`src/rtl/weight_load_ctrl.sv`:
```
// Weight load sequencer: walks a contiguous weight RAM region and drives the
// RAM-to-unit mux with unit_sel/write/w_index aligned to the one-cycle RAM read latency.
module weight_load_ctrl #(
  parameter int NUM_UNITS        = 4,
  parameter int WEIGHTS_PER_UNIT = 16,
  parameter int ADDR_W           = 8,
  parameter int IDX_W            = 4
) (
  input  logic              CLOCK,
  input  logic              RESET_N,
  input  logic              start,
  input  logic [ADDR_W-1:0] base_addr,
  input  logic              hold,
  output logic [ADDR_W-1:0] ram_addr,
  output logic              ram_en,
  output logic [1:0]        unit_sel,
  output logic              write,
  output logic [IDX_W-1:0]  w_index,
  output logic              busy,
  output logic              done
);

  typedef enum logic [1:0] {IDLE, FETCH, DRAIN, DONE} state_t;

  localparam logic [1:0]       U_LAST = 2'(NUM_UNITS - 1);
  localparam logic [IDX_W-1:0] I_LAST = IDX_W'(WEIGHTS_PER_UNIT - 1);

  state_t            state_reg;
  logic [ADDR_W-1:0] addr_reg;
  logic [1:0]        u_reg;
  logic [IDX_W-1:0]  i_reg;
  logic [1:0]        sel_reg;
  logic [IDX_W-1:0]  idx_reg;
  logic              write_reg;
  logic              busy_reg;
  logic              done_reg;
  logic              issue;
  logic              last_issue;

  // The region is contiguous, so the address is just base plus a running count.
  assign issue      = (state_reg == FETCH) && !hold;
  assign last_issue = issue && (u_reg == U_LAST) && (i_reg == I_LAST);

  always_ff @(posedge CLOCK) begin
    if (!RESET_N) begin
      state_reg <= IDLE;
      addr_reg  <= '0;
      u_reg     <= '0;
      i_reg     <= '0;
      sel_reg   <= '0;
      idx_reg   <= '0;
      write_reg <= 1'b0;
      busy_reg  <= 1'b0;
      done_reg  <= 1'b0;
    end else begin
      // Data stage: one cycle behind the issued address, matching RAM latency.
      write_reg <= issue;
      if (issue) begin
        sel_reg  <= u_reg;
        idx_reg  <= i_reg;
        addr_reg <= addr_reg + 1'b1;
        if (i_reg == I_LAST) begin
          i_reg <= '0;
          u_reg <= u_reg + 1'b1;
        end else begin
          i_reg <= i_reg + 1'b1;
        end
      end

      case (state_reg)
        IDLE: begin
          done_reg <= 1'b0;
          if (start) begin
            state_reg <= FETCH;
            addr_reg  <= base_addr;
            u_reg     <= '0;
            i_reg     <= '0;
            busy_reg  <= 1'b1;
          end
        end
        FETCH: begin
          if (last_issue) begin
            state_reg <= DRAIN;
          end
        end
        DRAIN: begin
          state_reg <= DONE;
          busy_reg  <= 1'b0;
          done_reg  <= 1'b1;
        end
        DONE: begin
          state_reg <= IDLE;
          done_reg  <= 1'b0;
        end
        default: begin
          state_reg <= IDLE;
          busy_reg  <= 1'b0;
          done_reg  <= 1'b0;
        end
      endcase
    end
  end

  assign ram_addr = addr_reg;
  assign ram_en   = issue;
  assign unit_sel = sel_reg;
  assign write    = write_reg;
  assign w_index  = idx_reg;
  assign busy     = busy_reg;
  assign done     = done_reg;

endmodule

```
`config.mk`:
```
export PLATFORM = ihp-sg13g2
export DESIGN_NAME = weight_load_ctrl
export DESIGN_NICKNAME = d
export VERILOG_FILES = /design/src/rtl/weight_load_ctrl.sv
export SDC_FILE = /design/constraint.sdc
export NUM_CORES = 1
export LEC_CHECK = 0
export BUFFER_PORTS_ARGS = -buffer_cell sg13g2_buf_2
export CAP_MARGIN = 20
export CORE_ASPECT_RATIO = 1.2
export CORE_MARGIN = 20
export CORE_UTILIZATION = 45
export DETAILED_ROUTE_END_ITERATION = 8
export PLACE_DENSITY = 0.73
export SYNTH_ARGS = -nofsm -noshare
export SYNTH_HDL_FRONTEND = slang
export SYNTH_SLANG_ARGS = --single-unit
```
`constraint.sdc`:
```
create_clock -name CLOCK -period 1.2 [get_ports CLOCK]
set_input_delay 0.12 -clock CLOCK [delete_from_list [all_inputs] [get_ports CLOCK]]
set_output_delay 0.12 -clock CLOCK [all_outputs]
set_load 0.05 [all_outputs]
```
# Word level (Yosys, flattened, before mapping)
# Index checks and enable logic that the tools add are counted.
[totals] regBits=25 input_bits=12 output_inout_bits=18 word_cells=46
[classes] add_sub_neg=3 n_eq_ne=7 n_mux=17 n_reduce_logical=10
[ops] operator="2-to-1 mux 8 bit" count=3
[ops] operator="2-to-1 mux 4 bit" count=4
[ops] operator="2-to-1 mux 2 bit" count=6
[ops] operator="adder 8 x 1 -> 8 bit, second input constant" count=1
[ops] operator="case mux 2 bit (4 select lines)" count=1
[ops] operator="equality test 2 bit, second input constant" count=3
[ops] operator="adder 4 x 1 -> 4 bit, second input constant" count=1
[ops] operator="equality test 4 bit, second input constant" count=1
[ops] operator="!= test 2 bit, second input constant" count=2
[ops] operator="case mux 1 bit (2 select lines)" count=2
[ops] operator="AND reduction 2 bit" count=2
[ops] operator="nonzero test 2 bit" count=2
[ops] operator="logical AND 1 bit" count=3
[ops] operator="adder 2 x 1 -> 2 bit, second input constant" count=1
[ops] operator="equality test 2 x 1 -> 1 bit, second input constant" count=1
[ops] operator="zero test 2 bit" count=1
[ops] operator="OR reduction 2 bit" count=1
[ops] operator="zero test 1 bit" count=1
[ops] operator="2-to-1 mux 1 bit" count=1

# Depth between registers and ports, before layout
# Gate-level depths: netlist of run 1.
[depth] word_depth=6 depth_mapped=6

# Worst setup path after synthesis of run 1
# Ideal clock, no wire load.
[synth_path] path_type="register to register" from="reg state_reg[1]" to="reg i_reg[0]" setup_time_ps=122 arrival_time_ps=842 slack_ps=236 stages_incl_launch_ff=6 path_buffers=1 path_cell_list="dfrbpq_1 -> nand2b_2 -> buf_8 -> nor2_2 -> xnor2_1 -> nor2_1"
[synth_via] elab_chain_cells=5
[synth_lines] element="start, declared" line_no="28" rtl="state_t state_reg;"
[synth_lines] element="start signal, assigned" line_no="46" rtl="state_reg <= IDLE;"
[synth_lines] element="start signal, assigned" line_no="74" rtl="state_reg <= FETCH;"
[synth_lines] element="start signal, assigned" line_no="83" rtl="state_reg <= DRAIN;"
[synth_lines] element="equality test 2 x 1 -> 1 bit (*)" line_no="41" rtl="assign issue = (state_reg == FETCH) && !hold;"
[synth_lines] element="logical AND 1 bit (*)" line_no="41"
[synth_lines] element="net ram_en" line_no="15" rtl="output logic ram_en,"
[synth_lines] element="2-to-1 mux 4 bit (*)" line_no="58" rtl="if (issue) begin"
[synth_lines] element="2-to-1 mux 4 bit" line_no="73" rtl="if (start) begin"
[synth_lines] element="2-to-1 mux 4 bit (*)" line_no="70" rtl="case (state_reg)"
[synth_lines] element="end signal, assigned" line_no="66" rtl="i_reg <= i_reg + 1'b1;"
[synth_lines] element="end, declared" line_no="31" rtl="logic [IDX_W-1:0] i_reg;"
# The timed path passes the listed nets; every way through them passes the cells marked *.
# A chain may end at the register's enable or synchronous reset.

# Worst setup path after layout of run 1
[layout_path] from="reg state_reg[1]" to="out ram_en"
[layout_via] elab_chain_cells=2
[layout_lines] element="equality test 2 x 1 -> 1 bit" line_no="41"
[layout_lines] element="logical AND 1 bit" line_no="41"
[layout_lines] element="end, declared" line_no="15"
# Every way passes these cells.

==> summary.md, run 1 <==
### Drt
• **routed length on Metal2** 2260 um
• **Metal4 wire length** 40 um
• **antenna viol nets, final** 0
• **DR DRC count** 0
• **number of violations reported at the end of detailed-routing iteration 0** 40
• **first-pass detailed-route iteration total** 4
• **routed wire length** 3960 um
• **vias after detailed routing** 1048
• **via density per instance** 5.35
• **routed wire length per instance** 20.2 um
• **Detail Route Metal3 WL** 1660 um

### Global route
• **overall overflow remaining after global route** 0
• **global router's overall resource usage** 4.62%
• **number of global-route vias before repair** 1035
• **maximum number of pins on one net before global-route repair** 9
• **antenna violations before repair** 0
• **wire length of the first global-routing pass** 6160 um

### Yosys
• **Gate Count Post-Synth** 134
• **share of the yosys chip area belonging to registers** 53.2%
• **count of warnings emitted by yosys** 1
• **top flip-flop cell by instance count after synthesis** dfrbpq_1
• **summed instance area of the synthesized netlist** 2300 um2
• **Post-Synthesis Mean Instance Area** 17.2 um2
• **Unique masters post-synth** 28
• **Synth Register Bits** 25

### Pwr
• **IR Drop Worst-Case VDD** 3.28 mV
• **Final Power** 1.68 mW
• **leak pwr** 141 nW
• **total power per unit cell area** 599 nW/um2

### Finish
• **share of cells above drive strength 1** 20.9%
• **core occupancy in the finished layout** 57.3%
• **total of fill cells in the finished design** 273
• **area overhead of the layout relative to synthesis** 22.0%
• **final layout net count** 207
• **antenna diode count** 0
• **flip-flop count of the largest register, all copies and words added** 8

### Worst setup path
• **nature of the critical path endpoint** primary output
• **category of the critical setup timing path** reg2out
• **startpoint type of the worst setup path** flop
• **Critical Path Fanout Max** 7
• **data required time at the worst endpoint** 1.08 ns
• **data arrival time of the critical path** 0.98 ns

### Die
• **total die area** 12500 um2
• **I/O pin cnt** 30
• **die width** 105 um
• **floorplan core area** 4900 um2
• **number of tap instances** 0
• **DIE HEIGHT** 118 um
• **# rows** 20
• **Initial Utilization** 47.0%

### Timing
• **endpoints failing hold** 0
• **setup tns final** 0 ns
• **RSZ-0062 raised after global routing** no
• **final clock period utilization by the worst path** 91.4%
• **Slew headroom** 91.3%
• **transition time at the pin with the least slew margin** 0.217 ns
• **Post-Route Skew** 0.00292 ns
• **worst hold margin** 0.105 ns
• **Final Slew Violations** 0
• **final setup vio count** 0
• **Final Critical Period** 1.10 ns
• **Peak Freq** 912 MHz
• **max-fanout violation count** 0

### Clock network
• **CTS Root Buffer Type** buf_4
• **clock sink total** 25
• **maximum buffer depth of the clock tree** 2
• **CTS buffer count** 5
• **insertion delay to the later sink of the worst-skew pair** 0.19 ns
• **# H-tree levels** 2
• **clock slew at reported path FFs** 0.04 ns
• **clock tree from TritonCTS** done

### Placed design
• **DP HPWL** 3200 um
• **final weighted congestion of routability-driven global placement** 0.487
• **port buffer count** 29

### Hold path
• **path class of the lowest-slack min-delay path** in2reg

### Status
• **outcome** finished, final reports clean

### Flow run
• **count of max-cap constraint violations** 0

## cell type report
| type | instances | area (um2) | share of cell area, % |
|---|---|---|---|
| sequential | 25 | 1220 | 43.6 |
| multi-input combinational | 93 | 936 | 33.4 |
| timing repair buffer | 38 | 337 | 12.0 |
| tie | 25 | 181 | 6.46 |
| clock buffer | 5 | 72.6 | 2.59 |
| inverter | 7 | 38.1 | 1.36 |
| clock inverter | 3 | 16.3 | 0.582 |
## stage by stage
| stage | area [um2] | setup WS [ns] | instances |
|---|---|---|---|
| 2_1_floorplan | 2470 | 0.236 | 158 |
| 3_3_place_gp | 2700 | 0.196 | 187 |
| 3_5_place_dp | 2700 | 0.130 | 187 |
| 4_1_cts | 2800 | 0.0611 | 196 |
| 5_1_grt | 2810 | 0.0360 | 196 |
| 6_report | 2810 | 0.104 | 196 |
## final timing paths
| path | from | end | slack [ns] | depth (start not counted) |
|---|---|---|---|---|
| worst max-delay path | state_reg[1] | ram_en | 0.10 | 4 |
| worst min-delay path | RESET_N | state_reg[1] | 0.10 | 3 |
| worst max register to register | state_reg[1] | u_reg[0] | 0.14 | 5 |
| worst min register to register | busy | busy | 0.31 | 2 |
## synthesized netlist by cell type (2+ instances only)
cell type	instances	area (um2)
buf_4	2	29.0
buf_2	3	27.2
nor4_1	4	43.5
or2_1	2	18.1
nor2_1	7	50.8
nor4_2	2	43.5
a21oi_1	14	127
and4_1	2	29.0
dfrbpq_1	25	1220
inv_1	7	38.1
xnor2_1	9	131
nand3_1	6	54.4
buf_1	2	14.5
nor3_1	8	72.6
o21ai_1	16	145
nor2b_1	4	36.3
nand2_1	10	72.6
## critical path: stages, from the launching register on
cell      delay (ns)
dfrbpq_1        0.22
nand2b_2        0.19
buf_2           0.14
nor2_2          0.09
buf_4           0.14
## layout by cell type (no fill, tap or decap), types with 2 or more instances in the layout
master    count
nand2_1      10
or2_1         2
buf_1         7
dfrbpq_1     25
nand3_1       6
nor4_1        4
inv_1        10
nor2b_1       4
and4_1        2
a21oi_1      14
nor4_2        2
o21ai_1      16
buf_2        30
buf_4         6
nor3_1        8
nor2_1        7
xnor2_1       9
tiehi        25
## power breakdown
group	total (mW)	switching [mW]	internal (mW)
Sequential	1.18	0.0182	1.16
Combinational	0.165	0.113	0.0524
Clock	0.341	0.179	0.161
## metal layers
layer,global-route usage (%),part of all wire (%),vias to the layer above
Metal4,0,1.0,0
Metal2,12.1,57,457
Metal1,-,-,577
Metal3,7.04,42,14
Metal5,0,0,-
## cell families (layout without fill, tap and decap cells)
| logic type | count (synthesis) | after routing | synth area share, % |
|---|---|---|---|
| buffers and inverters | 15 | 53 | 5.76 |
| flip-flops | 25 | 25 | 53.2 |
| AO/OA/AOI/OAI | 31 | 31 | 12.5 |
| other | 1 | 25 | 0.315 |
| AND/OR/NAND/NOR | 52 | 52 | 21.9 |
| XOR/XNOR | 10 | 10 | 6.31 |
## repair_timing
item | in CTS | in global routing
setup buffers | 1 | 0
endpoints found under the hold margin | 0 | 0
setup endpoints to repair | 1 | 5
hold buffers | 0 | 0
resized for setup | 1 | 2
pin swaps | 1 | 0
Power figures use the tool's default switching activity.
==> run 2: changes to the inputs <==
Settings changed: CORE_ASPECT_RATIO 1.2 to unset, CTS_BUF_LIST set to sg13g2_buf_4.
Clock period 1.2 ns to 1.24 ns, I/O delays scaled along.
==> run 2 against run 1 <==
  * First-iteration DRC count rose by 120%
  * Clock skew is 0.00072 ns higher
  * Via count up 6.4%
  * Total power decreased by 2.9%
  * Sequential share of layout area shrank 0.056 points
  * Combinational power hardly changed
  * Critical path depth is 2 higher
  * Cell count grew 0.51%
  * Non-clock buffer count increased by 1
  * Sequential power decreased by 3%
  * Critical path type is now reg2reg
  * Largest cell class unchanged
  * Highest routed layer unchanged
==> summary.md, run 2 (synthesized netlist as in run 1, its figures left out) <==
### Clock network
• **clock slew at reported path FFs** 0.05 ns, about the same
• **insertion delay to the later sink of the worst-skew pair** 0.19 ns, about the same
• **clock tree from TritonCTS** done
• **# H-tree levels** 2, unchanged
• **CTS Root Buffer Type** buf_4
• **CTS buffer count** 5, unchanged
• **clock sink total** 25, unchanged
• **maximum buffer depth of the clock tree** 2, unchanged

### Drt
• **vias after detailed routing** 1115, +6.4%
• **routed wire length** 4320 um, +9.1%
• **first-pass detailed-route iteration total** 4, unchanged
• **antenna viol nets, final** 0, unchanged
• **Detail Route Metal3 WL** 1580 um, -4.8%
• **Metal4 wire length** 191 um, +380%
• **routed length on Metal2** 2550 um, +13%
• **via density per instance** 5.66, +5.9%
• **DR DRC count** 0, unchanged
• **routed wire length per instance** 21.9 um, +8.5%
• **number of violations reported at the end of detailed-routing iteration 0** 89, +120%

### Finish
• **flip-flop count of the largest register, all copies and words added** 8, unchanged
• **antenna diode count** 0, unchanged
• **leading cell types in the layout, fill and taps excluded** 28 x buf_2, 25 x dfrbpq_1, 25 x tiehi
• **core occupancy in the finished layout** 58.1%, +0.85 points
• **final layout net count** 208, +0.48%
• **share of cells above drive strength 1** 19.8%, -1.1 points
• **area overhead of the layout relative to synthesis** 22.2%
• **sequential standard cell area** 1220 um2, unchanged
• **final cell area excluding filler cells** 2810 um2, +0.13%
• **most common cell after layout, fill and taps aside** buf_2
• **combined area of the multi-input logic cells** 936 um2, unchanged
• **total of fill cells in the finished design** 271, -0.73%

### Pwr
• **Final Power** 1.63 mW, -2.9%
• **switching part of the total power** 18.8%, +0.34 points
• **Gate power share** 9.9%, about the same
• **leak pwr** 136 nW, -3.9%
• **IR Drop Worst-Case VDD** 3.41 mV, +4.0%
• **total power per unit cell area** 581 nW/um2, -3.0%
• **register share of total power** 69.6%, -0.3 points
• **switching component of the power** 0.307 mW, -1.0%
• **internal power** 1.33 mW, -3.3%
• **proportion of power drawn by the clock network** 20.4%, about the same

### Timing
• **Final Critical Period** 1.13 ns
• **endpoints failing hold** 0, unchanged
• **transition time at the pin with the least slew margin** 0.201 ns, -0.0169 ns
• **max-fanout violation count** 0, unchanged
• **Peak Freq** 885 MHz
• **final clock period utilization by the worst path** 91.1%
• **Post-Route Skew** 0.00364 ns, +0.000718 ns
• **Slew headroom** 92.0%, +0.67 points
• **RSZ-0062 raised after global routing** no
• **Final Slew Violations** 0, unchanged
• **final setup vio count** 0, unchanged
• **setup tns final** 0 ns, unchanged

### Flow run
• **count of max-cap constraint violations** 0, unchanged

### Worst setup path
• **worst-path cell chain** nand2b_2 -> buf_1 -> nor2_2 -> buf_1 -> nand2_1 -> a21oi_1
• **category of the critical setup timing path** reg2reg
• **data arrival time of the critical path** 1.19 ns, +0.21 ns
• **cell type with the highest occurrence count on the critical path** buf_1
• **Critical Path Fanout Max** 7, unchanged
• **startpoint type of the worst setup path** flop
• **nature of the critical path endpoint** flop
• **number of buffer and inverter stages on the critical path** 2, unchanged
• **launching point of the worst reg2reg path** state_reg[1]
• **category of cells accounting for the largest share of critical-path delay** simple AND/OR/NAND/NOR gates
• **largest stage delay on the critical path** 0.22 ns, about the same
• **beginning of the critical path** state_reg[1]
• **data required time at the worst endpoint** 1.30 ns, +0.22 ns
• **cell type of the slowest stage on the worst timing path** dfrbpq_1

### Die
• **# rows** 18, -10%
• **number of tap instances** 0, unchanged
• **total die area** 12400 um2, -0.19%
• **I/O pin cnt** 30, unchanged
• **Initial Utilization** 47.6%, +0.63 points
• **floorplan core area** 4830 um2, -1.3%
• **DIE HEIGHT** 112 um, -5.8%
• **die width** 112 um, +5.9%

### Hold path
• **path class of the lowest-slack min-delay path** in2reg
• **launch instance of the worst min-delay path** base_addr[5]

### Global route
• **maximum number of pins on one net before global-route repair** 9, unchanged
• **wire length of the first global-routing pass** 6870 um, +12%
• **antenna violations before repair** 0, unchanged
• **overall overflow remaining after global route** 0, unchanged
• **number of global-route vias before repair** 1074, +3.8%
• **global router's overall resource usage** 5.08%, +0.46 points

### Placed design
• **port buffer count** 29, unchanged
• **final weighted congestion of routability-driven global placement** 0.470, -3.5%
• **DP HPWL** 3440 um, +7.7%
• **post-detailed-placement cell area** 2710 um2, +0.27%

### Status
• **outcome** finished, final reports clean

run 2: cell types whose count changed in the layout (fill, tap and decap cells not counted):
cell / change
buf_2: -2
buf_1: +3
run 2: layout make-up:
cell class / instances / share of cell area, %
clock buffer: 5 / 2.58
clock inverter: 3 / 0.581
sequential: 25 / 43.6
timing repair buffer: 39 / 12.1
inverter: 7 / 1.36
tie: 25 / 6.46
multi-input combinational: 93 / 33.3
run 2: worst paths after layout:
| kind | depth (start not counted) | slack, ns | endpoint |
|---|---|---|---|
| max | 6 | 0.11 | w_index[2] |
| min reg2reg | 2 | 0.31 | done |
| min | 3 | 0.13 | ram_addr[5] |
| max reg2reg | 6 | 0.11 | w_index[2] |
run 2: what timing repair did:
action / CTS / global route
hold buffers: 0 / 0
hold endpoints to repair: 0 / 0
resized for setup: 1 / 0
setup endpoints to repair: 1 / 0
setup buffers: 1 / 0
run 2: power groups by stage:
stage / registers, mW / clock network (mW) / logic (mW)
after floorplan: 1.19 / 0 / 0.0783
after global placement: 1.15 / 0 / 0.157
after detailed placement: 1.15 / 0 / 0.160
after CTS: 1.14 / 0.344 / 0.163
after global routing: 1.14 / 0.374 / 0.179
final: 1.14 / 0.334 / 0.162
run 2: worst register-to-register path: cells and delay by family (launching register included):
kind | cells | stage delay [ns]
flops | 1 | 0.22
compound gates | 1 | 0.08
simple gates | 3 | 0.37
buf+inv | 2 | 0.33
run 2: per-stage QoR:
stage	std cells	hold slack [ns]	setup WS, ns
detailed placement	188	0.302	0.182
finish	197	0.134	0.110
floorplan	158	0.246	0.276
global route	197	0.134	0.0167
CTS	197	0.130	0.107
global placement	188	0.292	0.226
run 2: layer usage:
metal / global-route usage, % / up-vias / share of wire [%]
Metal1: - / 577 / -
Metal2: 14.7 / 499 / 59
Metal3: 6.57 / 39 / 37
Metal4: 0.156 / 0 / 4.4
Metal5: 0 / - / 0
